## src/rtl/smart_camera.sv

```systemverilog
// smart_camera: four-position pan controller that steps toward motion or remote presses
// and drifts back to a home angle after a programmable dwell.
module smart_camera #(
  parameter int         HOLD_CYCLES = 8,
  parameter int         STEP_CYCLES = 2,
  parameter logic [1:0] HOME_ANGLE  = 2'd0
) (
  input  logic       clk,
  input  logic       rst,
  input  logic       motion_detected,
  input  logic       remote_control,
  output logic [1:0] camera_angle
);
  localparam int MAXC = (HOLD_CYCLES > STEP_CYCLES) ? HOLD_CYCLES : STEP_CYCLES;
  localparam int CW   = $clog2(MAXC + 1);
  typedef enum logic [1:0] {IDLE, TRACK, RETURN} state_t;
  state_t          state_q, state_d;
  logic [1:0]      angle_q, angle_d;
  logic [CW-1:0]   hold_q, hold_d, step_q, step_d;
  logic            motion_q, remote_q;
  logic            motion_ev, remote_ev;
  assign motion_ev    = motion_detected && !motion_q;
  assign remote_ev    = remote_control && !remote_q;
  assign camera_angle = angle_q;
  always_comb begin
    state_d = state_q;
    angle_d = angle_q;
    hold_d  = hold_q;
    step_d  = step_q;
    if (remote_ev || motion_ev) begin
      // Remote wins a tie and wraps; motion alone saturates at far right.
      angle_d = remote_ev ? angle_q + 2'd1 : (angle_q == 2'd3 ? 2'd3 : angle_q + 2'd1);
      hold_d  = CW'(HOLD_CYCLES);
      state_d = TRACK;
    end else if (state_q == TRACK) begin
      if (hold_q == CW'(1)) begin
        state_d = (angle_q == HOME_ANGLE) ? IDLE : RETURN;
        step_d  = CW'(STEP_CYCLES);
      end else begin
        hold_d = hold_q - CW'(1);
      end
    end else if (state_q == RETURN) begin
      if (step_q == CW'(1)) begin
        angle_d = (angle_q > HOME_ANGLE) ? angle_q - 2'd1 : angle_q + 2'd1;
        step_d  = CW'(STEP_CYCLES);
        state_d = (angle_d == HOME_ANGLE) ? IDLE : RETURN;
      end else begin
        step_d = step_q - CW'(1);
      end
    end
  end
  always_ff @(posedge clk) begin
    if (!rst) begin
      state_q  <= IDLE;
      angle_q  <= HOME_ANGLE;
      hold_q   <= '0;
      step_q   <= '0;
      motion_q <= 1'b0;
      remote_q <= 1'b0;
    end else begin
      state_q  <= state_d;
      angle_q  <= angle_d;
      hold_q   <= hold_d;
      step_q   <= step_d;
      motion_q <= motion_detected;
      remote_q <= remote_control;
    end
  end
endmodule

```

## config.mk

```make
export PLATFORM = asap7
export DESIGN_NAME = smart_camera
export DESIGN_NICKNAME = d
export VERILOG_FILES = /design/src/rtl/smart_camera.sv
export SDC_FILE = /design/constraint.sdc
export NUM_CORES = 1
export LEC_CHECK = 0
export BUFFER_PORTS_ARGS = -buffer_cell BUFx2_ASAP7_75t_R
export CAP_MARGIN = 30
export CELL_PAD_IN_SITES_DETAIL_PLACEMENT = 1
export CELL_PAD_IN_SITES_GLOBAL_PLACEMENT = 1
export CORE_MARGIN = 1.5
export CORE_UTILIZATION = 35
export CORNER = TC
export CTS_CLUSTER_DIAMETER = 50
export DETAILED_ROUTE_END_ITERATION = 16
export MAX_ROUTING_LAYER = M5
export PLACE_DENSITY_LB_ADDON = 0.1
export SKIP_CTS_REPAIR_TIMING = 1
export SLEW_MARGIN = 40
export SYNTH_ARGS = -nofsm -noshare
export SYNTH_HDL_FRONTEND = slang
export SYNTH_SLANG_ARGS = --single-unit
```

## constraint.sdc

```tcl
# times in ps, capacitances in fF
create_clock -name clk -period 599 [get_ports clk]
set_clock_uncertainty 20 [all_clocks]
set_input_delay 119.8 -clock clk [delete_from_list [all_inputs] [get_ports clk]]
set_output_delay 119.8 -clock clk [all_outputs]
set_load 2 [all_outputs]
```

# Yosys cells after proc, flatten, opt, wreduce, memory -nomap -nowiden
# Index checks and enable logic that the tools add are counted.
[totals]
reg_bits = 14
latchBits = 0
ram_bits = 0
rom_bits = 0
in_bits = 4
mem_count = 0
[classes]
n_addsub = 4
mul = 0
div_mod_pow = 0
magnitude_cmp = 1
eq_ne = 9
shifts = 0
muxes = 21
bitwise_logic = 3
reduce_logical = 21
[ops]
columns = ["op", "count"]
rows = [
  ["2-to-1 mux 4 bit", 7],
  ["2-to-1 mux 2 bit", 13],
  ["AND reduction 3 bit", 4],
  ["nonzero test 2 bit", 5],
  ["== test 4 x 1 -> 1 bit, second input constant", 2],
  ["subtractor 4 x 1 -> 4 bit, second input constant", 2],
  ["nonzero test 3 bit", 2],
  ["== test 2 bit, second input constant", 2],
  ["logical NOT 2 bit", 2],
  ["!= test 2 bit, second input constant", 2],
  ["AND reduction 2 bit", 2],
  ["!= test 3 x 2 -> 1 bit, second input constant", 1],
  ["NOT 1 bit", 3],
  ["adder 2 x 1 -> 2 bit, second input constant", 1],
  ["== test 2 x 1 -> 1 bit, second input constant", 1],
  ["> comparator 2 x 1 -> 1 bit, second input constant", 1],
  ["logical AND 1 bit", 2],
  ["logical NOT 1 bit", 2],
  ["!= test 2 x 1 -> 1 bit, second input constant", 1],
  ["OR reduction 2 bit", 1],
  ["subtractor 2 x 1 -> 2 bit, second input constant", 1],
  ["logical OR 1 bit", 1],
  ["2-to-1 mux 1 bit", 1],
]

# Longest topological paths before layout
[logic_depth]
ltp_word = 8
mapped_depth = 5
mapped_depth_nobuf = 5

# Worst setup path after synthesis
# OpenSTA, ideal clock, no wires.
[synth_timing]
path_kind = "input -> register"
start = "input motion_detected"
end = "register step_q[2]"
arrival_ps = 242.4
setup_slack_ps = 316.5
cell_stages = 4
path_buffers = 0
path_cell_list = "AOI22x1 -> OA21x2 -> AND4x1 -> OA211x2"
[synth_between]
elab_chain_cells = 4
[synth_rtl]
columns = ["element", "line", "text"]
rows = [
  ["start, declared", "10", "input logic motion_detected,"],
  ["logical AND 1 bit", "22", "assign motion_ev = motion_detected && !motion_q;"],
  ["logical OR 1 bit", "30", "if (remote_ev || motion_ev) begin"],
  ["NOT 1 bit (no line)", "-", ""],
  ["AND reduction 3 bit (no line)", "-", ""],
  ["end signal, assigned", "64", "step_q <= step_d;"],
  ["end, declared", "19", "logic [CW-1:0] hold_q, hold_d, step_q, step_d;"],
]
# Every way passes these cells.
# A chain may end at the register's enable or synchronous reset.

# Worst setup path in the final report
[layout_timing]
start = "register angle_q[0] (netlist: camera_angle[0])"
end = "output camera_angle[0]"
[layout_lines]
columns = ["element", "line", "text"]
rows = [
  ["start, declared", "18", "logic [1:0] angle_q, angle_d;"],
  ["start signal, assigned", "62", "angle_q <= angle_d;"],
  ["end, declared", "12", "output logic [1:0] camera_angle"],
]
# No word-level cell between the ends.

==> flow_summary.yaml <==
routing:
  drc: 0
  wl_microns: 185
  wl_m2_microns: 81
  via_count: 756
  vias_per_cell: 5.86
  route.m3.wl_microns: 83
  drtAntennaViolNets: 0
  drtIter0Drc: 19
  wl_m4_microns: 13
  post_drt_wl_per_cell_microns: 1.43
  drt_first_pass_iters: 3
clocking:
  ctsHtreeMaxLevel: 1
  clk_pin_slew_ps: 25
  root_buffer: "BUFx2"
  cts_inserted_buffers: 3
  clock-sinks: 14
  clk_latency_ps: 42
  cts_tree: "done"
  cts_buffer_depth: 2
global_routing:
  grt_use_m4_pct: 1.30
  grt_max_degree: 15
  overflow: 0
  use_m3_pct: 5.92
  grt_pass1_vias: 713
  busiest_layer: "M2"
  grt_util_m2_pct: 7.13
  grt_pass1_wl_microns: 308
  grt_usage_pct: 4.23
min_path:
  hp-class: "reg -> reg"
  hold_depth: 2
  hp-start: "step_q[3]"
sta:
  fin_crit_sh_pct: 49.6
  layout_setup_ws_ps: 302
  max_slew.worst_pin.slew_ps: 71.7
  finalSetupTns_ps: 0
  fmax_mhz: 3370
  setup_violations: 0
  slew_violations: 0
  relSlewSlack_pct: 77.6
  rsz0062_at_grt: "false"
  fin_crit_ps: 297
  finalHoldViolations: 0
final_layout:
  multi_input_area_sq_um: 6.08
  postLayoutCellArea_sq_um: 12.5
  nNetsFinal: 95
  ff_latch_area_sq_um: 4.08
  final_common_cell: "DFFHQNx1"
  n_antenna_cell: 0
  area_growth_syn_to_layout_pct: 14.7
  mostFrequentLayoutCells: "DFFHQNx1, INVx1, OA21x2, OA211x2, BUFx2"
  fill_cells: 191
  drive_above_1_share_pct: 43.8
synthesis:
  ys_ff_latch: 14
  seq_area_frac_synth_pct: 37.5
  syn-num-nets: 87
  yosys.area_share.simple_pct: 25.6
  yosys_warnings: 1
  synth_top_area_cell: "DFFHQNx1"
  synth_top_area_share_pct: 37.5
  syn_area_sq_um: 10.9
  synth_comb_area_leader: "compound AO/OA/AOI/OAI gates"
  synth.distinct_cells: 26
  synth_cells: 83
  synthTopCellsByArea: "DFFHQNx1, OA211x2, OA21x2, INVx1, XNOR2x2"
  synth_xor_area_share_pct: 4.42
  syn_avg_cell_area_sq_um: 0.131
  synth_compound_area_share_pct: 25.9
  synth_fa_ha_area_share_pct: 0
placed_design:
  io_buffers: 5
  place_ws_ps: 280
  placed_area_sq_um: 12.3
  hpwl_microns: 135
  gp_congestion: 0.516
floorplanning:
  core_sq_um: 30.0
  die_y_microns: 8.57
  die_w_microns: 8.57
  rows: 20
  initial_utilization_pct: 36.2
  ios: 6
  dieArea_sq_um: 73.5
setup_path:
  crit_path_max_incr_delay_ps: 62
  startpoint_type: "flop"
  crit_path_top_delay_cell: "DFFHQNx1"
  startpoint: "camera_angle[0]"
  arrival_ps: 157
  reg2reg_depth: 5
  r2r_start: "state_q[0]"
  crit_cells: 2
  crit_type: "reg -> out"
  worstPathRequired_ps: 459
  endpoint_kind: "primary output"
  critPathMaxFanout: 4
  cp_cell_sequence: "INVx1 > BUFx2"
  crit_buf_inv: 2
  crit_family: "flip-flops"
power_and_ir_drop:
  leakage_nw: 10.5
  peakVddDrop_mv: 1.60
  powerDensity_nw_per_um2: 4390
run_status:
  outcome: "complete, no violations"
flow_run:
  cap_violations: 0
## cell usage after synthesis (all sizes together)
cell,instances
AND2,5
AND3,5
AND4,5
AO21,3
AO22,1
AO221,1
AO32,1
AOI21,1
AOI22,2
BUF,2
DFFHQN,14
INV,12
NAND2,4
NAND3,1
NOR2,2
OA21,8
OA211,8
OR2,1
OR3,1
OR4,2
OR5,1
XNOR2,3
## state kept, by name, summed over array words and instances (netlist names)
register	count
remote_q	1
state_q	2
motion_q	1
step_q	4
camera_angle	2
hold_q	4
## power breakdown
group          switching (mW)  total, mW  internal, mW
Combinational         0.00477     0.0105       0.00570
Clock                 0.00853     0.0137       0.00520
Sequential            0.00152     0.0306        0.0291
Total                  0.0148     0.0548        0.0400
## through the flow
step           utilization, %  total power [mW]  instances  hold slack (ps)
4_1_cts                  41.6            0.0556        129             59.5
2_1_floorplan               -            0.0404         83             55.3
3_5_place_dp             40.8            0.0423        126             59.6
3_3_place_gp             40.8            0.0423        126             60.0
5_1_grt                  41.6            0.0569        129             62.3
6_report                 41.6            0.0548        129             59.6
## final timing paths
kind                endpoint  slack (ps)
max          camera_angle[0]         302
min reg2reg        step_q[3]          60
max reg2reg        step_q[2]         322
min                step_q[3]          60
## cell families (layout without fill, tap and decap cells)
| group | count (synthesis) | after routing |
|---|---|---|
| buffers and inverters | 14 | 20 |
| xor gates and xnor gates | 3 | 3 |
| and+or+nand+nor | 27 | 27 |
| DFF | 14 | 14 |
| AOI/OAI and AO/OA | 25 | 25 |
## final cells by class
class | count | share of cell area [%]
clock buffer | 3 | 1.75
multi-input combinational | 55 | 48.7
sequential | 14 | 32.7
timing repair buffer | 5 | 2.92
tap | 40 | 9.35
inverter | 12 | 4.56
## worst reg2reg max path: stages (launching register included)
cell	delay [ps]
DFFHQNx1	78
INVx1	34
AND4x2	46
OA21x2	32
AND4x1	32
OA211x2	26
## routing by layer
metal / up-vias / part of all wire, %
M7: - / 0
M6: 0 / 0
M5: 0 / 3.8
M4: 8 / 7.0
M3: 30 / 45
M2: 407 / 44
M1: 311 / -
(Power assumes the default switching activity.)
